This run uses the IHP SG13G2 PDK with a modified .lib file. The gates' delay, capacitance and power values were changed, so the results differ from those of the original IHP SG13G2. The other PDK files (.lef, .gds, wire RC) are unchanged.

**config.mk**
```make
export PLATFORM = ihp-sg13g2
export DESIGN_NAME = alu_op_sequencer
export DESIGN_NICKNAME = d
export VERILOG_FILES = /design/src/rtl/alu_op_sequencer.sv
export SDC_FILE = /design/constraint.sdc
export NUM_CORES = 1
export LEC_CHECK = 0
export BUFFER_PORTS_ARGS = -buffer_cell sg13g2_buf_2
export CAP_MARGIN = 20
export CORE_AREA = 18 18 81 84
export CTS_CLUSTER_SIZE = 4
export DETAILED_ROUTE_END_ITERATION = 10
export DIE_AREA = 0 0 99 102
export LIB_FILES = /design/modified/sg13g2_stdcell_typ_1p20V_25C.lib
export PLACE_DENSITY = 0.88
export SYNTH_ARGS = -nofsm -noshare
export SYNTH_HDL_FRONTEND = slang
export SYNTH_SLANG_ARGS = --single-unit
```
**constraint.sdc**
```tcl
create_clock -name clk -period 1.7 [get_ports clk]
set_input_delay 0.34 -clock clk [delete_from_list [all_inputs] [get_ports clk]]
set_output_delay 0.34 -clock clk [all_outputs]
set_load 0.02 [all_outputs]
```
**src/rtl/alu_op_sequencer.sv**
```systemverilog
// ALU-control stage: decodes ALUOp/ALUSrc/instruction into an ALU selection code
// and sequences multi-cycle multiply/divide with stall, start/abort and done handshakes.
module alu_op_sequencer #(
  parameter int                 SEL_W      = 6,
  parameter logic [SEL_W-1:0]   MUL_CODE   = SEL_W'(6'h18),
  parameter logic [SEL_W-1:0]   DIV_CODE   = SEL_W'(6'h1A),
  parameter int                 MUL_CYCLES = 4,
  parameter int                 DIV_CYCLES = 32
) (
  input  logic             clk,
  input  logic             rst,
  input  logic             issue,
  input  logic [1:0]       alu_op,
  input  logic             alu_src,
  input  logic [31:0]      instruction,
  input  logic             flush,
  output logic [SEL_W-1:0] selection,
  output logic             sel_valid,
  output logic             stall,
  output logic             mdu_start,
  output logic             mdu_div,
  output logic             mdu_abort,
  output logic             done,
  output logic             illegal
);

  localparam int MAX_CYC = (MUL_CYCLES > DIV_CYCLES) ? MUL_CYCLES : DIV_CYCLES;
  localparam int CNT_W   = $clog2(MAX_CYC) + 1;

  localparam logic [SEL_W-1:0] ADD_CODE = SEL_W'(6'h20);
  localparam logic [SEL_W-1:0] SUB_CODE = SEL_W'(6'h22);
  localparam logic [CNT_W-1:0] MUL_LOAD = CNT_W'(MUL_CYCLES - 1);
  localparam logic [CNT_W-1:0] DIV_LOAD = CNT_W'(DIV_CYCLES - 1);

  typedef enum logic {IDLE, BUSY} state_t;

  state_t           state_q, state_d;
  logic [CNT_W-1:0] cnt_q, cnt_d;
  logic [SEL_W-1:0] selection_q, selection_d;
  logic             sel_valid_q, sel_valid_d;
  logic             mdu_start_q, mdu_start_d;
  logic             mdu_div_q, mdu_div_d;
  logic             mdu_abort_q, mdu_abort_d;
  logic             done_q, done_d;
  logic             illegal_q, illegal_d;

  logic [SEL_W-1:0] funct, opcode, dec_sel;
  logic             is_illegal, is_multi, is_div;
  logic             unused_instr;

  always_comb begin
    funct        = instruction[SEL_W-1:0];
    opcode       = instruction[31:32-SEL_W];
    unused_instr = ^instruction;

    case (alu_op)
      2'b00:   dec_sel = ADD_CODE;
      2'b01:   dec_sel = SUB_CODE;
      2'b10:   dec_sel = alu_src ? opcode : funct;
      default: dec_sel = selection_q;
    endcase

    is_illegal = (alu_op == 2'b11);
    is_div     = (funct == DIV_CODE);
    is_multi   = (alu_op == 2'b10) && !alu_src && ((funct == MUL_CODE) || is_div);
  end

  always_comb begin
    state_d     = state_q;
    cnt_d       = cnt_q;
    selection_d = selection_q;
    mdu_div_d   = mdu_div_q;
    sel_valid_d = 1'b0;
    mdu_start_d = 1'b0;
    mdu_abort_d = 1'b0;
    done_d      = 1'b0;
    illegal_d   = 1'b0;

    case (state_q)
      IDLE: begin
        if (issue && !flush) begin
          if (is_illegal) begin
            illegal_d = 1'b1;
          end else if (is_multi) begin
            selection_d = dec_sel;
            mdu_start_d = 1'b1;
            mdu_div_d   = is_div;
            cnt_d       = is_div ? DIV_LOAD : MUL_LOAD;
            state_d     = BUSY;
          end else begin
            selection_d = dec_sel;
            sel_valid_d = 1'b1;
          end
        end
      end
      BUSY: begin
        // flush outranks completion even on the final count
        if (flush) begin
          state_d     = IDLE;
          cnt_d       = '0;
          mdu_abort_d = 1'b1;
        end else if (cnt_q == '0) begin
          state_d     = IDLE;
          done_d      = 1'b1;
          sel_valid_d = 1'b1;
        end else begin
          cnt_d = cnt_q - 1'b1;
        end
      end
      default: state_d = IDLE;
    endcase
  end

  always_ff @(posedge clk) begin
    if (rst) begin
      state_q     <= IDLE;
      cnt_q       <= '0;
      selection_q <= '0;
      sel_valid_q <= 1'b0;
      mdu_start_q <= 1'b0;
      mdu_div_q   <= 1'b0;
      mdu_abort_q <= 1'b0;
      done_q      <= 1'b0;
      illegal_q   <= 1'b0;
    end else begin
      state_q     <= state_d;
      cnt_q       <= cnt_d;
      selection_q <= selection_d;
      sel_valid_q <= sel_valid_d;
      mdu_start_q <= mdu_start_d;
      mdu_div_q   <= mdu_div_d;
      mdu_abort_q <= mdu_abort_d;
      done_q      <= done_d;
      illegal_q   <= illegal_d;
    end
  end

  always_comb begin
    selection = selection_q;
    sel_valid = sel_valid_q;
    stall     = (state_q == BUSY);
    mdu_start = mdu_start_q;
    mdu_div   = mdu_div_q;
    mdu_abort = mdu_abort_q;
    done      = done_q;
    illegal   = illegal_q;
  end

endmodule

```
**ihp-sg13g2_excerpts/config.mk**
```make
# Some lines of ihp-sg13g2/config.mk
# A value set with ?= is a default, which the design's own settings replace.
export DONT_USE_CELLS += \
sg13g2_lgcp_1 \
sg13g2_sighold \
sg13g2_slgcp_1 \
sg13g2_dfrbp_2
export MIN_ROUTING_LAYER    ?= Metal2
export MAX_ROUTING_LAYER    ?= Metal5
```
**ihp-sg13g2_excerpts/tech.lef**
```lef
# Some lines of ihp-sg13g2/lef/sg13g2_tech.lef
LAYER Metal2
  TYPE ROUTING ;
  DIRECTION VERTICAL ;
  PITCH 0.48 ;
  WIDTH 0.20 ;
END Metal2
LAYER Metal3
  TYPE ROUTING ;
  DIRECTION HORIZONTAL ;
  PITCH 0.42 ;
  WIDTH 0.20 ;
END Metal3
LAYER Metal4
  TYPE ROUTING ;
  DIRECTION VERTICAL ;
  PITCH 0.48 ;
  WIDTH 0.20 ;
END Metal4
LAYER Metal5
  TYPE ROUTING ;
  DIRECTION HORIZONTAL ;
  PITCH 0.42 ;
  WIDTH 0.20 ;
END Metal5
# Some lines of ihp-sg13g2/lef/sg13g2_stdcell.lef
SITE CoreSite
  CLASS CORE ;
  SIZE 0.48 BY 3.78 ;
END CoreSite
```
**ihp-sg13g2_excerpts/setRC.tcl**
```tcl
# Some lines of ihp-sg13g2/setRC.tcl
# Resistance in kohm and capacitance in pF, per um of wire. Final timing uses extracted values instead.
set_layer_rc -layer Metal2 -resistance 2.53519E-03 -capacitance 1.69121E-04
set_layer_rc -layer Metal3 -resistance 1.54329E-03 -capacitance 1.82832E-04
set_layer_rc -layer Metal4 -resistance 6.31424E-04 -capacitance 1.66454E-04
set_layer_rc -layer Metal5 -resistance 6.84051E-04 -capacitance 8.57431E-05
set_wire_rc -signal -resistance 2.07259E-03 -capacitance 1.73072E-04
set_wire_rc -clock -resistance 2.48603E-03 -capacitance 1.44812E-04
```
**ihp-sg13g2_excerpts/modified/cells.lib**
```liberty
/* Modified .lib (not the original IHP SG13G2 values) */
/* Excerpt of the modified library that the flow read. Cells: for some kinds of gate, the type with
   the most total area after synthesis (run 1). Some cells of the worst setup path after layout (run
   1) are included. Delay tables are given for some arcs of that path, cut to the rows and columns
   near its slews and loads. Further tables are examples, with their first few index points only.
   Other cells, attributes and tables are omitted. */
/* /design/modified/sg13g2_stdcell_typ_1p20V_25C.lib (modified) */
library (sg13g2_stdcell_typ_1p20V_25C) {
  delay_model : table_lookup;
  capacitive_load_unit (1,pf);
  leakage_power_unit : "1pW";
  time_unit : "1ns";
  voltage_unit : "1V";
  nom_voltage : 1.2;
  power_lut_template (POWER_7x7ds1) {
    variable_1 : input_transition_time;
    variable_2 : total_output_net_capacitance;
  }
  lu_table_template (TIMING_DELAY_7x7ds1) {
    variable_1 : input_net_transition;
    variable_2 : total_output_net_capacitance;
  }
  power_lut_template (passive_POWER_7x1ds1) {
    variable_1 : input_transition_time;
  }
  cell (sg13g2_a21oi_1) {
    area : 9.072;
    cell_leakage_power : 97.3055;
    pin (Y) {
      direction : "output";
      function : "!((A1*A2)+B1)";
      max_capacitance : 0.3;
      timing () {
        related_pin : "A2";
        timing_sense : negative_unate;
        timing_type : combinational;
        cell_rise (TIMING_DELAY_7x7ds1) {
          index_1 ("0.0966, 0.174");
          index_2 ("0.001, 0.0234");
          values ( \
            "0.0598496, 0.158139", \
            "0.0720979, 0.178183" \
          );
        }
      }
      internal_power () {
        related_pin : "B1";
        rise_power (POWER_7x7ds1) {
          index_1 ("0.0186, 0.0966");
          index_2 ("0.001, 0.0234");
          values ( \
            "0.00167563, 0.00200996", \
            "0.00163122, 0.00182401" \
          );
        }
      }
    }
    pin (A1) {
      direction : "input";
      capacitance : 0.00358656;
    }
    pin (A2) {
      direction : "input";
      capacitance : 0.00362889;
    }
    pin (B1) {
      direction : "input";
      capacitance : 0.00342517;
    }
  }
  cell (sg13g2_and3_1) {
    area : 12.7008;
    cell_leakage_power : 112.93;
    pin (X) {
      direction : "output";
      function : "(A*B*C)";
      max_capacitance : 0.3;
      timing () {
        related_pin : "B";
        timing_sense : positive_unate;
        timing_type : combinational;
        cell_rise (TIMING_DELAY_7x7ds1) {
          index_1 ("0.0186, 0.0966, 0.174");
          index_2 ("0.001, 0.0234");
          values ( \
            "0.0872122, 0.153623", \
            "0.114207, 0.181253", \
            "0.134249, 0.20276" \
          );
        }
      }
    }
    pin (A) {
      direction : "input";
      capacitance : 0.00253572;
    }
    pin (B) {
      direction : "input";
      capacitance : 0.00251441;
    }
    pin (C) {
      direction : "input";
      capacitance : 0.00252248;
    }
  }
  cell (sg13g2_buf_1) {
    area : 7.2576;
    pin (X) {
      direction : "output";
      function : "A";
      max_capacitance : 0.3;
      timing () {
        related_pin : "A";
        timing_sense : positive_unate;
        timing_type : combinational;
        cell_rise (TIMING_DELAY_7x7ds1) {
          index_1 ("0.0186, 0.0966");
          index_2 ("0.001, 0.0234, 0.039");
          values ( \
            "0.0422458, 0.0980178, 0.135057", \
            "0.0705282, 0.126844, 0.163944" \
          );
        }
      }
    }
    pin (A) {
      direction : "input";
      capacitance : 0.00251236;
    }
  }
  cell (sg13g2_buf_2) {
    area : 9.072;
    pin (X) {
      direction : "output";
      function : "A";
      max_capacitance : 0.6;
      timing () {
        related_pin : "A";
        timing_sense : positive_unate;
        timing_type : combinational;
        cell_fall (TIMING_DELAY_7x7ds1) {
          index_1 ("0.0186, 0.0966");
          index_2 ("0.001, 0.0468, 0.078");
          values ( \
            "0.0518905, 0.104183, 0.13405", \
            "0.0827294, 0.136127, 0.166066" \
          );
        }
      }
    }
    pin (A) {
      direction : "input";
      capacitance : 0.00290738;
    }
  }
  cell (sg13g2_buf_4) {
    area : 14.5152;
    cell_leakage_power : 330.607;
    pin (X) {
      direction : "output";
      function : "A";
      max_capacitance : 1.2;
    }
    pin (A) {
      direction : "input";
      capacitance : 0.00410939;
    }
  }
  cell (sg13g2_dfrbpq_1) {
    area : 48.9888;
    cell_leakage_power : 786.195;
    pin (Q) {
      direction : "output";
      function : "IQ";
      max_capacitance : 0.3;
      timing () {
        related_pin : "CLK";
        timing_sense : non_unate;
        timing_type : rising_edge;
        cell_rise (TIMING_DELAY_7x7ds1) {
          index_1 ("0.0186, 0.0966, 0.174");
          index_2 ("0.001, 0.0234");
          values ( \
            "0.131302, 0.186107", \
            "0.162862, 0.21815", \
            "0.184424, 0.23961" \
          );
        }
      }
    }
    pin (CLK) {
      direction : "input";
      capacitance : 0.00227114;
      internal_power () {
        rise_power (passive_POWER_7x1ds1) {
          index_1 ("0.0186, 0.0966, 0.174");
          values ( \
            "0.00729089, 0.00703593, 0.00705335" \
          );
        }
      }
    }
    pin (D) {
      direction : "input";
      capacitance : 0.00116409;
    }
    pin (RESET_B) {
      direction : "input";
      capacitance : 0.00417106;
    }
    ff (IQ,IQN) {
      clear : "RESET_B'";
      clocked_on : "CLK";
      next_state : "D";
    }
  }
  cell (sg13g2_inv_1) {
    area : 5.4432;
    cell_leakage_power : 57.3329;
    pin (Y) {
      direction : "output";
      function : "!(A)";
      max_capacitance : 0.3;
      timing () {
        related_pin : "A";
        timing_sense : negative_unate;
        timing_type : combinational;
        cell_rise (TIMING_DELAY_7x7ds1) {
          index_1 ("0.0186, 0.0966");
          index_2 ("0.001, 0.0234");
          values ( \
            "0.020976, 0.0865948", \
            "0.0406301, 0.129927" \
          );
        }
      }
    }
    pin (A) {
      direction : "input";
      capacitance : 0.00237998;
    }
  }
  cell (sg13g2_mux2_1) {
    area : 18.144;
    cell_leakage_power : 364.582;
    pin (X) {
      direction : "output";
      function : "(!S*A0)+(S*A1)";
      max_capacitance : 0.3;
      timing () {
        related_pin : "A0";
        timing_sense : positive_unate;
        timing_type : combinational;
        cell_rise (TIMING_DELAY_7x7ds1) {
          index_1 ("0.0186, 0.0966");
          index_2 ("0.001, 0.0234");
          values ( \
            "0.0637652, 0.120764", \
            "0.0924288, 0.149696" \
          );
        }
      }
      internal_power () {
        related_pin : "S";
        rise_power (POWER_7x7ds1) {
          index_1 ("0.0186, 0.0966");
          index_2 ("0.001, 0.0234, 0.039");
          values ( \
            "0.00490146, 0.00510698, 0.00512183", \
            "0.00485213, 0.00504723, 0.00507877" \
          );
        }
      }
    }
    pin (A0) {
      direction : "input";
      capacitance : 0.00339227;
    }
    pin (A1) {
      direction : "input";
      capacitance : 0.00351922;
    }
    pin (S) {
      direction : "input";
      capacitance : 0.00616138;
    }
  }
  cell (sg13g2_nand2_1) {
    area : 7.2576;
    cell_leakage_power : 70.6837;
    pin (Y) {
      direction : "output";
      function : "!(A*B)";
      max_capacitance : 0.3;
    }
    pin (A) {
      direction : "input";
      capacitance : 0.00277049;
    }
    pin (B) {
      direction : "input";
      capacitance : 0.002859;
    }
  }
  cell (sg13g2_nand3_1) {
    area : 9.072;
    pin (Y) {
      direction : "output";
      function : "!(A*B*C)";
      max_capacitance : 0.3;
      timing () {
        related_pin : "A";
        timing_sense : negative_unate;
        timing_type : combinational;
        cell_fall (TIMING_DELAY_7x7ds1) {
          index_1 ("0.0966, 0.174, 0.3294");
          index_2 ("0.001, 0.0234");
          values ( \
            "0.0666438, 0.208398", \
            "0.0822079, 0.242236", \
            "0.10382, 0.298759" \
          );
        }
      }
    }
    pin (A) {
      direction : "input";
      capacitance : 0.00276458;
    }
    pin (B) {
      direction : "input";
      capacitance : 0.00288911;
    }
    pin (C) {
      direction : "input";
      capacitance : 0.00286;
    }
  }
  cell (sg13g2_nor2_1) {
    area : 7.2576;
    pin (Y) {
      direction : "output";
      function : "!(A+B)";
      max_capacitance : 0.3;
      timing () {
        related_pin : "A";
        timing_sense : negative_unate;
        timing_type : combinational;
        cell_rise (TIMING_DELAY_7x7ds1) {
          index_1 ("0.0186, 0.0966");
          index_2 ("0.001, 0.0234");
          values ( \
            "0.0285246, 0.117584", \
            "0.0446152, 0.138747" \
          );
        }
      }
    }
    pin (A) {
      direction : "input";
      capacitance : 0.00331434;
    }
    pin (B) {
      direction : "input";
      capacitance : 0.00318178;
    }
  }
  cell (sg13g2_nor3_1) {
    area : 9.072;
    cell_leakage_power : 99.8383;
    pin (Y) {
      direction : "output";
      function : "!(A+B+C)";
      max_capacitance : 0.3;
    }
    pin (A) {
      direction : "input";
      capacitance : 0.00328197;
    }
    pin (B) {
      direction : "input";
      capacitance : 0.00329426;
    }
    pin (C) {
      direction : "input";
      capacitance : 0.00315965;
    }
  }
  cell (sg13g2_o21ai_1) {
    area : 9.072;
    cell_leakage_power : 141.837;
    pin (Y) {
      direction : "output";
      function : "!((A1+A2)*B1)";
      max_capacitance : 0.3;
      timing () {
        related_pin : "A1";
        timing_sense : negative_unate;
        timing_type : combinational;
        cell_rise (TIMING_DELAY_7x7ds1) {
          index_1 ("0.0186, 0.0966");
          index_2 ("0.001, 0.0234, 0.039");
          values ( \
            "0.0407733, 0.136412, 0.2019", \
            "0.0581625, 0.15618, 0.22184" \
          );
        }
      }
    }
    pin (A1) {
      direction : "input";
      capacitance : 0.00340527;
    }
    pin (A2) {
      direction : "input";
      capacitance : 0.00337401;
    }
    pin (B1) {
      direction : "input";
      capacitance : 0.00324173;
    }
  }
  cell (sg13g2_or2_1) {
    area : 9.072;
    cell_leakage_power : 140.172;
    pin (X) {
      direction : "output";
      function : "(A+B)";
      max_capacitance : 0.3;
      timing () {
        related_pin : "A";
        timing_sense : positive_unate;
        timing_type : combinational;
        cell_rise (TIMING_DELAY_7x7ds1) {
          index_1 ("0.0186, 0.0966, 0.174");
          index_2 ("0.001, 0.0234");
          values ( \
            "0.0349474, 0.0758514", \
            "0.0579888, 0.0992174", \
            "0.0728481, 0.114616" \
          );
        }
      }
    }
    pin (A) {
      direction : "input";
      capacitance : 0.00219719;
    }
    pin (B) {
      direction : "input";
      capacitance : 0.00204444;
    }
  }
  cell (sg13g2_tiehi) {
    area : 7.2576;
    cell_leakage_power : 81.2925;
    pin (L_HI) {
      direction : "output";
      function : "1";
    }
  }
}
```
Results with the modified .lib:
The excerpt's cells in the synthesized netlist (run 1)
Instances and area
  dfrbpq_1: number 19, area of all instances 930.8 µm²
  a21oi_1: number 14, area of all instances 127.0 µm²
  mux2_1: number 6, area of all instances 108.9 µm²
  nor3_1: number 9, area of all instances 81.6 µm²
  nand2_1: number 10, area of all instances 72.6 µm²
  nor2_1: number 10, area of all instances 72.6 µm²
  o21ai_1: number 8, area of all instances 72.6 µm²
  nand3_1: number 6, area of all instances 54.4 µm²
  buf_4: number 2, area of all instances 29.0 µm²
  inv_1: number 4, area of all instances 21.8 µm²
  or2_1: number 2, area of all instances 18.1 µm²
  buf_1: number 2, area of all instances 14.5 µm²
  and3_1: number 1, area of all instances 12.7 µm²
  tiehi: number 1, area of all instances 7.3 µm²
  types not in the excerpt (13): number 22, area of all instances 286.6 µm²
  total: number 116, area of all instances 1910.5 µm²

Worst setup path after layout (run 1), arc by arc
With extracted wires. A load is pins plus wire; the timer also models wire resistance, so a delay can differ from the table's value at that load.
Start of the path
  path type: in2reg
  input arrival: 0.3400 ns
Arc by arc
  buf_2: arc A to X, transitions fall to fall, input wire delay 0.0000 ns, input transition 0.0001 ns, output load 0.0229 pF, arc delay 0.0692 ns
  nor2_1: arc A to Y, transitions fall to rise, input wire delay 0.0004 ns, input transition 0.0395 ns, output load 0.0115 pF, arc delay 0.0752 ns
  and3_1: arc B to X, transitions rise to rise, input wire delay 0.0001 ns, input transition 0.0798 ns, output load 0.0160 pF, arc delay 0.1531 ns
  buf_1: arc A to X, transitions rise to rise, input wire delay 0.0002 ns, input transition 0.0710 ns, output load 0.0305 pF, arc delay 0.1339 ns
  nand3_1: arc A to Y, transitions rise to fall, input wire delay 0.0008 ns, input transition 0.1107 ns, output load 0.0085 pF, arc delay 0.1180 ns
  a21oi_1: arc A2 to Y, transitions fall to rise, input wire delay 0.0001 ns, input transition 0.0982 ns, output load 0.0069 pF, arc delay 0.0858 ns
End of the path
  data arrival time: 0.9768 ns
  required time: 1.7585 ns
  slack: 0.7818 ns

Results with the modified .lib:
==> out/results.txt, run 1 <==
The number of antenna diodes in the final layout is 0. STA classifies the critical path startpoint as an input pin. For the data required time at the worst endpoint, the log shows 1.76 ns.

The maximum achievable frequency was 1.09 GHz. The pin count of the biggest net entering global routing was 9; the number of instances resized during post-cts repair was 0. Once detail routing completed, the nets flagged for antenna violations numbered 0. The fraction of the cycle the final worst path needs was 0.540; the hold violation total from the final report was 0.

The vertical extent of the die is 102 um, and the cell count of the worst reg-to-reg path is 5. The clock reaches the later pin of the worst-skew pair after 0.16 ns. The simple logic cell fraction of the synthesized area works out to 0.277.

The time the final worst path needs with I/O delays and setup is 0.918 ns. The critical path starts at flush. Once the clock tree was built, the setup fixing pass inserted 0 buffers. The XOR/XNOR share of the synthesized area is 0, and the number of global-route vias before repair is 932. The final HPWL from detailed placement was 3030 um; the sink count of the clock tree was 19.

CTS built an H-tree with a depth of 2. The end of the critical path is selection[2]$_SDFFE_PP0P_. The worst-case IR drop observed on VDD is 2.26 mV. The die covers 10100 um^2. Setup violations remaining at the end of the flow were counted as 0. On the final layout, the worst clock skew is 0.0101 ns. The routed design has 3700 um of wire. The synthesis-stage register bit count is 19. The flow ran to the end, and the final reports show no timing, DRC or antenna violations.

The first global-routing pass estimated 5710 um of wire. For this run, the post-layout net count is 210. The portion of the post-synthesis area used by sequential elements is 0.487.

The placeable core region was 4010 um^2; the count of TritonRoute iterations in the first routing pass was 4. The fraction of the mapped netlist area in compound gates works out to 0.141. For the overall via count from detail_route, the log shows 944.

Dividing total power by cell area gives a power density of 252 nW/um^2. The worst register-to-register path begins at stall$_SDFF_PP0_. The overall global routing resource usage was 0.0536; the arrival time at the worst endpoint was 0.98 ns. The longest clock path from root to sink contains 2 buffers. In this run the horizontal extent of the chip is 99 um. In this run, the number of DRC markers left after iteration 0 of detailed routing was 52. The worst register-to-register path has a setup slack of 0.82 ns.

Across all hold checks on the routed design, the worst slack comes to 0.242 ns. Tap insertion was completed with 0 tapcells. The tools report the number of max-fanout violations in the final report as 0. The mux contribution to synthesized area was 0.0570. The tools report the last weighted congestion value of the routability-driven placer as 0.470.

The run gives 0 as the hold buffer count at CTS. The fraction of layout cells with a size suffix above 1 was 0.276; the leakage power was 0.153 uW. Setup repair after global routing left no endpoint under its margin. The detail-routed net length per standard cell is 21.7 um.

TritonCTS built the clock tree. The tree is rooted in a sg13g2_buf_2. The critical setup path kind was in2reg. Final-layout fill cell count: 220.

Endpoint of the worst register-to-register path: selection[2]$_SDFFE_PP0P_. The initial core utilization came out at 0.476. Clock-pin slew was measured on the worst setup and hold paths at 0.05 ns. Summed over all layers, the global routing overflow is 0. The worst slew margin relative to its limit was 0.895. The mapped netlist covers 1910 um^2.

The synthesized netlist contains 27 unique library cells. Along the worst path, the maximum fanout reaches 7. In the routed design, unresolved DRC markers number 0. After floorplanning, the core was divided into 17 placement rows.

The worst hold path belongs to the class reg2reg. The number of clock buffers added by TritonCTS is 5. The mean cell area of the mapped netlist was 16.5 um^2; the measured slew at the worst slew-check pin was 0.263 ns. The tools report the initial antenna violation count as 0. Input and output buffers added on the ports amount to 31. The logs give 52 for the number of top-level pins and 116 for the count of mapped cells out of synthesis. After synthesis, the largest family of logic cells by area is simple AND/OR/NAND/NOR gates. The area growth from synthesis to layout is 23.1%.

The final total negative setup slack was 0 ns; the via density per instance was 5.55. The run gives 0 as the number of pins with negative max-slew slack in the final report. The worst setup path is captured at a register. The tools report the max-capacitance violation count as 0. The number of synthesis warnings is 1.
[cell usage in the layout, fill, tap and decap left out, types with 2 or more instances in the layout]
master,n
sg13g2_nand2b_2,4
sg13g2_inv_1,5
sg13g2_a21oi_2,2
sg13g2_a21oi_1,14
sg13g2_o21ai_1,8
sg13g2_nor3_1,9
sg13g2_buf_1,3
sg13g2_dfrbpq_1,19
sg13g2_nor4_1,2
sg13g2_mux2_1,6
sg13g2_nor3_2,2
sg13g2_nor2_1,10
sg13g2_nand3_1,6
sg13g2_tiehi,19
sg13g2_nor2b_1,2
sg13g2_buf_2,36
sg13g2_or2_1,2
sg13g2_nand2b_1,3
sg13g2_nand2_1,10
[state kept, by name (all words and copies together), names as in the netlist]
name / count
cnt_q: 6
done: 1
illegal: 1
mdu_abort: 1
mdu_div: 1
mdu_start: 1
sel_valid: 1
selection: 6
stall: 1
[cell type report]
class / count / area [um^2] / area share
clock buffer: 5 / 45.4 / 0.0193
inverter: 4 / 21.8 / 0.00926
multi-input combinational: 88 / 907 / 0.386
sequential: 19 / 931 / 0.396
tie: 19 / 138 / 0.0586
timing repair buffer: 34 / 303 / 0.129
clock inverter: 1 / 5.44 / 0.00231
[stage by stage]
step	total power, uW	utilization	worst slack, ns	cells	instance area (um^2)
after global placement	464	0.574	0.675	164	2300
after detailed placement	466	0.574	0.620	164	2300
after global routing	621	0.586	0.748	170	2350
after floorplan	443	-	0.806	134	2040
final	593	0.586	0.782	170	2350
after CTS	598	0.586	0.793	170	2350
[cell families after synthesis]
kind of cell | count (synthesis)
buffers and inverters | 8
and+or+nand+nor | 55
AOI/OAI and AO/OA | 27
DFF | 19
muxes | 6
other | 1
[layer usage]
layer / up-vias / wire length (um) / GRT usage
Metal3: 25 / 1350 / 0.0684
Metal5: - / 0 / 0
Metal4: 0 / 107 / 0
Metal1: 512 / - / -
Metal2: 407 / 2240 / 0.155
[worst max-delay path: stages]
cell	delay, ns
sg13g2_buf_2	0.07
sg13g2_nor2_1	0.08
sg13g2_and3_1	0.15
sg13g2_buf_1	0.13
sg13g2_nand3_1	0.12
sg13g2_a21oi_1	0.09
[power by group]
part	switching, uW	internal (uW)
Combinational	37.3	21.4
Clock	86.1	44.9
Sequential	1.47	402
Total	125	468
[worst min-delay path by stage]
| stage | slack (ns) | end | startpoint | depth (start not counted) |
|---|---|---|---|---|
| after global routing | 0.26 | selection[3]$_SDFFE_PP0P_ | selection[3]$_SDFFE_PP0P_ | 2 |
| after floorplan | 0.22 | cnt_q[5]$_SDFFE_PP0P_ | cnt_q[5]$_SDFFE_PP0P_ | 2 |
| after global placement | 0.23 | selection[1]$_SDFFE_PP0P_ | selection[1]$_SDFFE_PP0P_ | 2 |
| after detailed placement | 0.24 | cnt_q[5]$_SDFFE_PP0P_ | cnt_q[5]$_SDFFE_PP0P_ | 2 |
| after CTS | 0.25 | cnt_q[5]$_SDFFE_PP0P_ | cnt_q[5]$_SDFFE_PP0P_ | 2 |
| final | 0.24 | selection[1]$_SDFFE_PP0P_ | selection[1]$_SDFFE_PP0P_ | 2 |
[synthesized netlist by cell type]
| cell | n | area (um^2) |
|---|---|---|
| sg13g2_and3_1 | 1 | 12.7 |
| sg13g2_dfrbpq_1 | 19 | 931 |
| sg13g2_nand2_1 | 10 | 72.6 |
| sg13g2_nand3_1 | 6 | 54.4 |
| sg13g2_and2_1 | 1 | 9.07 |
| sg13g2_nor4_2 | 1 | 21.8 |
| sg13g2_nand2b_1 | 3 | 27.2 |
| sg13g2_a22oi_1 | 1 | 10.8 |
| sg13g2_a21oi_2 | 2 | 29.0 |
| sg13g2_mux2_1 | 6 | 109 |
| sg13g2_nor3_2 | 2 | 32.7 |
| sg13g2_or4_2 | 1 | 16.3 |
| sg13g2_o21ai_1 | 8 | 72.6 |
| sg13g2_buf_1 | 2 | 14.5 |
| sg13g2_nor4_1 | 2 | 21.8 |
| sg13g2_or3_1 | 1 | 12.7 |
| sg13g2_tiehi | 1 | 7.26 |
| sg13g2_or2_1 | 2 | 18.1 |
| sg13g2_inv_1 | 4 | 21.8 |
| sg13g2_nor2b_1 | 2 | 18.1 |
| sg13g2_a21oi_1 | 14 | 127 |
| sg13g2_nor2_1 | 10 | 72.6 |
| sg13g2_a221oi_1 | 1 | 14.5 |
| sg13g2_buf_4 | 2 | 29.0 |
| sg13g2_nand2b_2 | 4 | 58.1 |
| sg13g2_a21o_2 | 1 | 14.5 |
| sg13g2_nor3_1 | 9 | 81.6 |
Note: power is estimated with default switching activity, not from simulation.
==> inputs of run 2 (changes only) <==
--- a/config.mk
+++ b/config.mk
@@ -7,12 +7,11 @@
 export LEC_CHECK = 0
 export BUFFER_PORTS_ARGS = -buffer_cell sg13g2_buf_2
 export CAP_MARGIN = 20
-export CORE_AREA = 18 18 81 84
+export CORE_UTILIZATION = 43
 export CTS_CLUSTER_SIZE = 4
 export DETAILED_ROUTE_END_ITERATION = 10
-export DIE_AREA = 0 0 99 102
 export LIB_FILES = /design/modified/sg13g2_stdcell_typ_1p20V_25C.lib
-export PLACE_DENSITY = 0.88
+export PLACE_DENSITY = 0.82
 export SYNTH_ARGS = -nofsm -noshare
 export SYNTH_HDL_FRONTEND = slang
 export SYNTH_SLANG_ARGS = --single-unit
==> constraint.sdc (replaced) <==
create_clock -name clk -period 0.8 [get_ports clk]
set_input_delay 0.16 -clock clk [delete_from_list [all_inputs] [get_ports clk]]
set_output_delay 0.16 -clock clk [all_outputs]
set_load 0.02 [all_outputs]
Results with the modified .lib:
==> run 2 against run 1 <==
Against the previous run:
- final cell count grew 9.4%
- non-clock buffer count grew 16
- critical path type is now reg2reg
- setup slack lost 0.74 ns
==> out/results.txt, run 2 (synthesis gave the netlist of run 1 again) <==
The port buffer count was 31 (unchanged); the last weighted congestion value of the routability-driven placer was 0.488 (+4.0%). The number of CTS-inserted buffers came out at 5 (unchanged). The tools report the library cell used as clock root buffer as sg13g2_buf_2.

The number of well taps was 0 (unchanged); the final cell count without fillers was 186 (+9.4%). The worst min-delay path category was in2reg. The run gives 0 (unchanged) as the hold buffer count at CTS. For the pin count of the biggest net entering global routing, the log shows 9 (unchanged). The worst clock skew came out at 0.00625 ns (-0.00385 ns).

The post-placement cell count came out at 178 (+8.5%). The worst hold slack was 0.138 ns (-0.104 ns); the fraction of layout cells with a size suffix above 1 was 0.285 (+0.00848). Area growth from synthesis to final layout: 30.1%.

The routed wire length on Metal3 is 1430 um (+5.5%). The detail-routed net length per standard cell is 20.9 um (-3.7%), and the measured slew at the worst slew-check pin is 0.211 ns (-0.0521 ns). The fraction of power consumed by the clock network came out at 0.224 (+0.003). Finished layout cell area: 2490 um^2 (+5.7%).

The tools report the hold violation total from the final report as 0 (unchanged). Post-place instance area: 2400 um^2 (+4.5%). The leakage power came out at 0.163 uW (+6.6%). Cell area power density: 515 nW/um^2 (+100%). Subtracting the final worst setup slack from the clock period gives 0.757 ns. Data required time at the worst endpoint: 0.86 ns (-0.90 ns). Most common library cell in the layout ignoring fill and taps: sg13g2_buf_2. The tools report the number of nets in the layout as 226 (+7.6%).

The initial antenna violation count is 0 (unchanged). Leaving out fill and tap cells, the most frequent cells in the layout are sg13g2_buf_2, sg13g2_tiehi, sg13g2_dfrbpq_1, sg13g2_buf_1, sg13g2_a21oi_1. Net load switching power: 277 uW (+120%). The tools report the startpoint type of the worst setup path as a register.

The die area was 10300 um^2 (+2.3%). The level count of the clock H-tree came out at 2 (unchanged). The antenna violation net count after detailed routing is 0 (unchanged), and the clock-pin slew on the worst setup and hold paths is 0.05 ns (about the same).

The number of placement rows was 17 (unchanged). The run gives 3130 um (+3.6%) as the final HPWL from detailed placement. The slack of the worst reg-to-reg path was 0.04 ns (-0.78 ns); the placeable core region was 4260 um^2 (+6.2%). The tools report the Metal4 routed wirelength as 207 um (+93%). The DRC violation count after routing came out at 0 (unchanged). The tools report the number of max-fanout violations in the final report as 0 (unchanged).

The via density per instance was 5.44 (-2.1%). The post-route total power was 1280 uW (+120%). The worst setup path is captured at a register. The total wire length is 3900 um (+5.4%), and the arrival time at the worst endpoint is 0.82 ns (-0.16 ns). The fraction of the cycle the final worst path needs came out at 0.947.

The number of top-level pins came out at 52 (unchanged). The switching part of the total is 0.216 (+0.00580), and the maximum fanout along the worst path is 5 (-2). Number of cells on the worst hold path: 2 (unchanged). The sink count of the clock tree was 19 (unchanged); the largest voltage drop on the vdd net was 3.59 mV (+58%). The tools report the maximum achievable frequency as 1.32 GHz. The number of global-route vias before repair is 956 (+2.6%), and the wire length on Metal2 is 2260 um (+1.2%). The run gives 1011 (+7.1%) as the overall via count from detail_route. The fraction of power consumed by sequential logic came out at 0.670 (-0.010).

The run finished with clean final reports. The combinational fraction of design power was 0.106 (+0.007). The final global-route overflow total was 0 (unchanged). The critical path in this run is classified as reg2reg. TritonCTS built the clock tree. The clock insertion delay at the later pin of the skew report came out at 0.16 ns (about the same).

The tools report the overall global routing resource usage as 0.0547 (+0.00107). The tools report the number of buffers on the longest clock path as 2 (unchanged). The vertical extent of the die is 102 um (-0.34%), and the antenna cell count is 0 (unchanged). For the count of routing violations after the opening detailed-route iteration, the log shows 72 (+38%). Internal power component: 1000 uW (+110%).

The overall die width is 102 um (+2.7%). The setup violation total in the final timing report was 0 (unchanged); the cell count of the worst reg-to-reg path was 5 (unchanged). The count of TritonRoute iterations in the first routing pass is 4 (unchanged), and the number of pins with negative max-slew slack in the final report is 0 (unchanged).

The wire length of the first global-routing pass is 6080 um (+6.4%), and the worst slew margin relative to its limit is 0.916 (+0.0208). Max-capacitance violation count: 0 (unchanged). Initial core utilization: 0.449 (-0.0276).
## run 2: changes by cell type in the layout (fill, tap and decap cells not counted)
cell and delta:
sg13g2_buf_2 +2, sg13g2_buf_1 +13, sg13g2_dfrbpq_1 -1, sg13g2_dfrbpq_2 +1
sg13g2_inv_2 +1, sg13g2_inv_1 -1, sg13g2_buf_4 +1, sg13g2_nand2_1 -1
sg13g2_nand2_2 +1
## run 2: final cells by class
cell class	count	area, um^2
fillers	237	1770
clock buffers	5	45.4
tie cells	19	138
multi-input cells	88	911
clock inverters	1	5.44
flip-flops and latches	19	933
repair buffers	50	430
inverters	4	23.6
## run 2: power groups by stage
stage	registers, uW	logic [uW]	clock network (uW)
floorplan	875	66.9	0
global placement	869	127	0
detailed placement	869	131	0
CTS	857	132	312
global route	856	151	357
finish	858	136	288
## run 2: path summary, 6_finish.rpt
check	startpoint	end
worst max-delay path	cnt_q[0]$_SDFFE_PP0P_	cnt_q[1]$_SDFFE_PP0P_
worst min-delay path	rst	mdu_div$_SDFFE_PP0P_
worst max register to register	cnt_q[0]$_SDFFE_PP0P_	cnt_q[1]$_SDFFE_PP0P_
worst min register to register	selection[1]$_SDFFE_PP0P_	selection[1]$_SDFFE_PP0P_
## run 2: through the flow
step / setup WS (ns) / util / TNS (ns)
2_1_floorplan: 0.0602 / - / 0
3_3_place_gp: -0.0301 / 0.565 / -0.111
3_5_place_dp: -0.0445 / 0.565 / -0.193
4_1_cts: 0.0325 / 0.577 / 0
5_1_grt: -0.00752 / 0.584 / -0.00752
6_report: 0.0425 / 0.584 / 0
## run 2: worst max-delay path: stages (launching register included)
cell and delay (ns):
sg13g2_dfrbpq_1 0.18, sg13g2_nor4_1 0.16, sg13g2_a21oi_1 0.11, sg13g2_a21o_2 0.14, sg13g2_a21oi_2 0.05, sg13g2_nor3_2 0.02
## run 2: routing by layer
| layer | up-vias | GRT usage | share of wire |
|---|---|---|---|
| Metal1 | 545 | - | - |
| Metal3 | 34 | 0.0702 | 0.37 |
| Metal4 | 0 | 0 | 0.053 |
| Metal5 | - | 0 | 0 |
| Metal2 | 432 | 0.162 | 0.58 |
## run 2: timing repair
item                                    4_1_cts  5_1_grt
setup buffers                                 0        2
gates resized for setup                       0        4
endpoints found under the setup margin        0        7
==> inputs of run 3 (changes only) <==
--- a/config.mk
+++ b/config.mk
@@ -12,6 +12,7 @@
 export DETAILED_ROUTE_END_ITERATION = 10
 export LIB_FILES = /design/modified/sg13g2_stdcell_typ_1p20V_25C.lib
 export PLACE_DENSITY = 0.82
+export RECOVER_POWER = 25
 export SYNTH_ARGS = -nofsm -noshare
 export SYNTH_HDL_FRONTEND = slang
 export SYNTH_SLANG_ARGS = --single-unit
Results with the modified .lib:
==> run 3 against run 2 <==
Against the previous run:
- final area shrank 0.36%
- combinational power is essentially flat
- flip-flop and latch count is the same
- clock skew is essentially flat
- critical path depth is the same
==> out/results.txt, run 3 (synthesis gave the netlist of run 1 again) <==
For the post-route total power, the log shows 1280 uW (about the same). The worst setup path is of the reg2reg kind. The hold violation total from the final report was 0 (unchanged). The net load switching power is 277 uW (about the same), and the number of top-level pins is 52 (unchanged). The run gives 0 (unchanged) as the max-capacitance violation count. The cell count of the worst reg-to-reg path was 5 (unchanged); the via density per instance was 5.47 (+0.69%). The tools report the number of buffers on the longest clock path as 2 (unchanged). The time the final worst path needs with I/O delays and setup is 0.758 ns (+0.000915 ns). TritonCTS built the clock tree.

The initial core utilization is 0.449 (unchanged). The fraction of layout cells with a size suffix above 1 came out at 0.258 (-0.0269). The tools report the internal power component as 1000 uW (about the same).

The fraction of power consumed by sequential logic is 0.670 (about the same), and the worst slew margin relative to its limit is 0.916 (about the same). The min-delay analysis places its worst path in the category in2reg. The area taken by multi-input logic gates was 911 um^2 (unchanged). STA classifies the critical path startpoint as a register.

The final total negative setup slack came out at 0 ns (unchanged). Overall global routing resource usage: 0.0547 (unchanged). The count of routing violations after the opening detailed-route iteration was 82 (+14%); the finished layout cell area was 2480 um^2 (-0.36%).

The run gives 10300 um^2 (unchanged) as the die area. The run gives 0 (unchanged) as the number of max-fanout violations in the final report. The run gives 0.106 (about the same) as the combinational fraction of design power. The most critical setup path has its endpoint at cnt_q[1]$_SDFFE_PP0P_. The sequential cell area in the final layout was 933 um^2 (unchanged); the measured slew at the worst slew-check pin was 0.211 ns (+0.000340 ns). The number of well taps came out at 0 (unchanged). The tools report the pin count of the biggest net entering global routing as 9 (unchanged).

Final HPWL from detailed placement: 3130 um (unchanged). The port buffer count came out at 31 (unchanged). Clock insertion delay at the later pin of the skew report: 0.16 ns (about the same).

The fraction of the cycle the final worst path needs was 0.948 (+0.00114); the sink count of the clock tree was 19 (unchanged). For the DRC violation count after routing, the log shows 0 (unchanged). The longest individual stage delay on the worst path was 0.18 ns (about the same); the data required time at the worst endpoint was 0.86 ns (about the same). The library cell used most frequently in the layout, excluding fill and tap cells, is sg13g2_buf_2. For the wire length of the first global-routing pass, the log shows 6080 um (unchanged). Final-layout fill cell count: 240 (+1.3%). The worst setup path is captured at a register.

Overall via count from detail_route: 1018 (+0.69%). The flow ran to the end, and the final reports show no timing, DRC or antenna violations. The Metal4 routed wirelength is 235 um (+14%), and the fraction of power consumed by the clock network is 0.225 (about the same). The detail-routed net length per standard cell came out at 20.9 um (-0.31%). The tools report the antenna violation net count after detailed routing as 0 (unchanged). The tools report the post-layout utilization of the core as 0.582 (-0.00213). The run gives 0 (unchanged) as the setup violation total in the final timing report. The run gives 4260 um^2 (unchanged) as the placeable core region.

The standard cell with the maximum stage delay on the critical path was sg13g2_dfrbpq_1. The cell area power density came out at 517 nW/um^2 (+0.32%). The maximum achievable frequency was 1.32 GHz (-0.12%).

The switching part of the total was 0.216 (about the same); the number of nets in the layout was 226 (unchanged). In this run the critical register-to-register path is captured at cnt_q[1]$_SDFFE_PP0P_. The antenna cell count was 0 (unchanged). The final global-route overflow total was 0 (unchanged); the vertical extent of the die was 102 um (unchanged). The total wire length is 3880 um (-0.31%), and the number of pins with negative max-slew slack in the final report is 0 (unchanged). The tree is rooted in a sg13g2_buf_2. The overall die width was 102 um (unchanged). The logs give 17 (unchanged) for the number of placement rows and 0 (unchanged) for the initial antenna violation count. The level count of the clock H-tree was 2 (unchanged); the slack of the worst reg-to-reg path was 0.04 ns (about the same). The last weighted congestion value of the routability-driven placer is 0.488 (unchanged). The worst register-to-register path begins at cnt_q[0]$_SDFFE_PP0P_. The maximum fanout along the worst path is 5 (unchanged), and the count of TritonRoute iterations in the first routing pass is 4 (unchanged).

The post-place instance area is 2400 um^2 (unchanged). The routed wire length on Metal3 is 1420 um (-0.21%). The top cell types in the final layout, fill and taps aside, are sg13g2_buf_2, sg13g2_buf_1, sg13g2_tiehi, sg13g2_dfrbpq_1, sg13g2_a21oi_1. The clock-pin slew on the worst setup and hold paths was 0.05 ns (about the same); the hold buffer count at CTS was 0 (unchanged).

Leakage power: 0.163 uW (-0.26%). The number of cells on the worst hold path was 2 (unchanged). The worst hold slack was 0.139 ns (+0.000653 ns). Start point of the critical path: cnt_q[0]$_SDFFE_PP0P_. The critical path goes through nor4_1 -> a21oi_1 -> a21o_2 -> a21oi_2 -> nor3_2. The tools report the arrival time at the worst endpoint as 0.82 ns (about the same). The area growth from synthesis to final layout came out at 29.6%.

The wire length on Metal2 was 2230 um (-1.6%). The worst clock skew is 0.00629 ns (+0.0000462 ns), and the number of global-route vias before repair is 956 (unchanged). The largest voltage drop on the vdd net was 3.58 mV (-0.15%). The run gives 5 (unchanged) as the number of CTS-inserted buffers.
run 3: cell count changes in the layout (fill, tap and decap cells not counted):
| cell | change |
|---|---|
| sg13g2_buf_2 | -5 |
| sg13g2_buf_1 | +5 |
run 3: worst min-delay path by stage:
stage	end	slack, ns	start
final	mdu_div$_SDFFE_PP0P_	0.14	rst
after global routing	mdu_div$_SDFFE_PP0P_	0.13	rst
after CTS	mdu_div$_SDFFE_PP0P_	0.13	rst
after detailed placement	selection[1]$_SDFFE_PP0P_	0.23	selection[1]$_SDFFE_PP0P_
after global placement	selection[1]$_SDFFE_PP0P_	0.23	selection[1]$_SDFFE_PP0P_
after floorplan	cnt_q[5]$_SDFFE_PP0P_	0.22	cnt_q[5]$_SDFFE_PP0P_
run 3: area by class of cell:
cell class / instances / share of cell area
multi-input cells: 88 / 0.368
tie cells: 19 / 0.0557
clock inverters: 1 / 0.00220
inverters: 4 / 0.00952
flip-flops and latches: 19 / 0.377
clock buffers: 5 / 0.0183
repair buffers: 50 / 0.170
run 3: repair_timing:
item                                   4_1_cts  5_1_grt
setup buffers                                0        2
gates resized for setup                      0        4
setup endpoints to repair                    0        7
endpoints found under the hold margin        0        0
run 3: per-layer routing:
layer	GRT usage	vias to the layer above	share of wire
Metal1	-	545	-
Metal2	0.162	437	0.57
Metal3	0.0702	36	0.37
Metal4	0	0	0.061
Metal5	0	-	0
run 3: power by group through the flow:
stage | combinational [uW] | sequential, uW | clock [uW]
after floorplan | 66.9 | 875 | 0
after global placement | 127 | 869 | 0
after detailed placement | 131 | 869 | 0
after CTS | 132 | 857 | 312
after global routing | 151 | 856 | 357
final | 135 | 858 | 288
run 3: per-stage QoR:
stage,instances,setup WS (ns)
finish,186,0.0416
detailed placement,178,-0.0445
floorplan,134,0.0602
global route,186,-0.00752
CTS,184,0.0325
global placement,178,-0.0301
run 3: critical path, delay by kind of cell (launching register included):
family,cells,cell delay [ns]
AOI/OAI and AO/OA,3,0.30
and+or+nand+nor,2,0.18
DFF,1,0.18
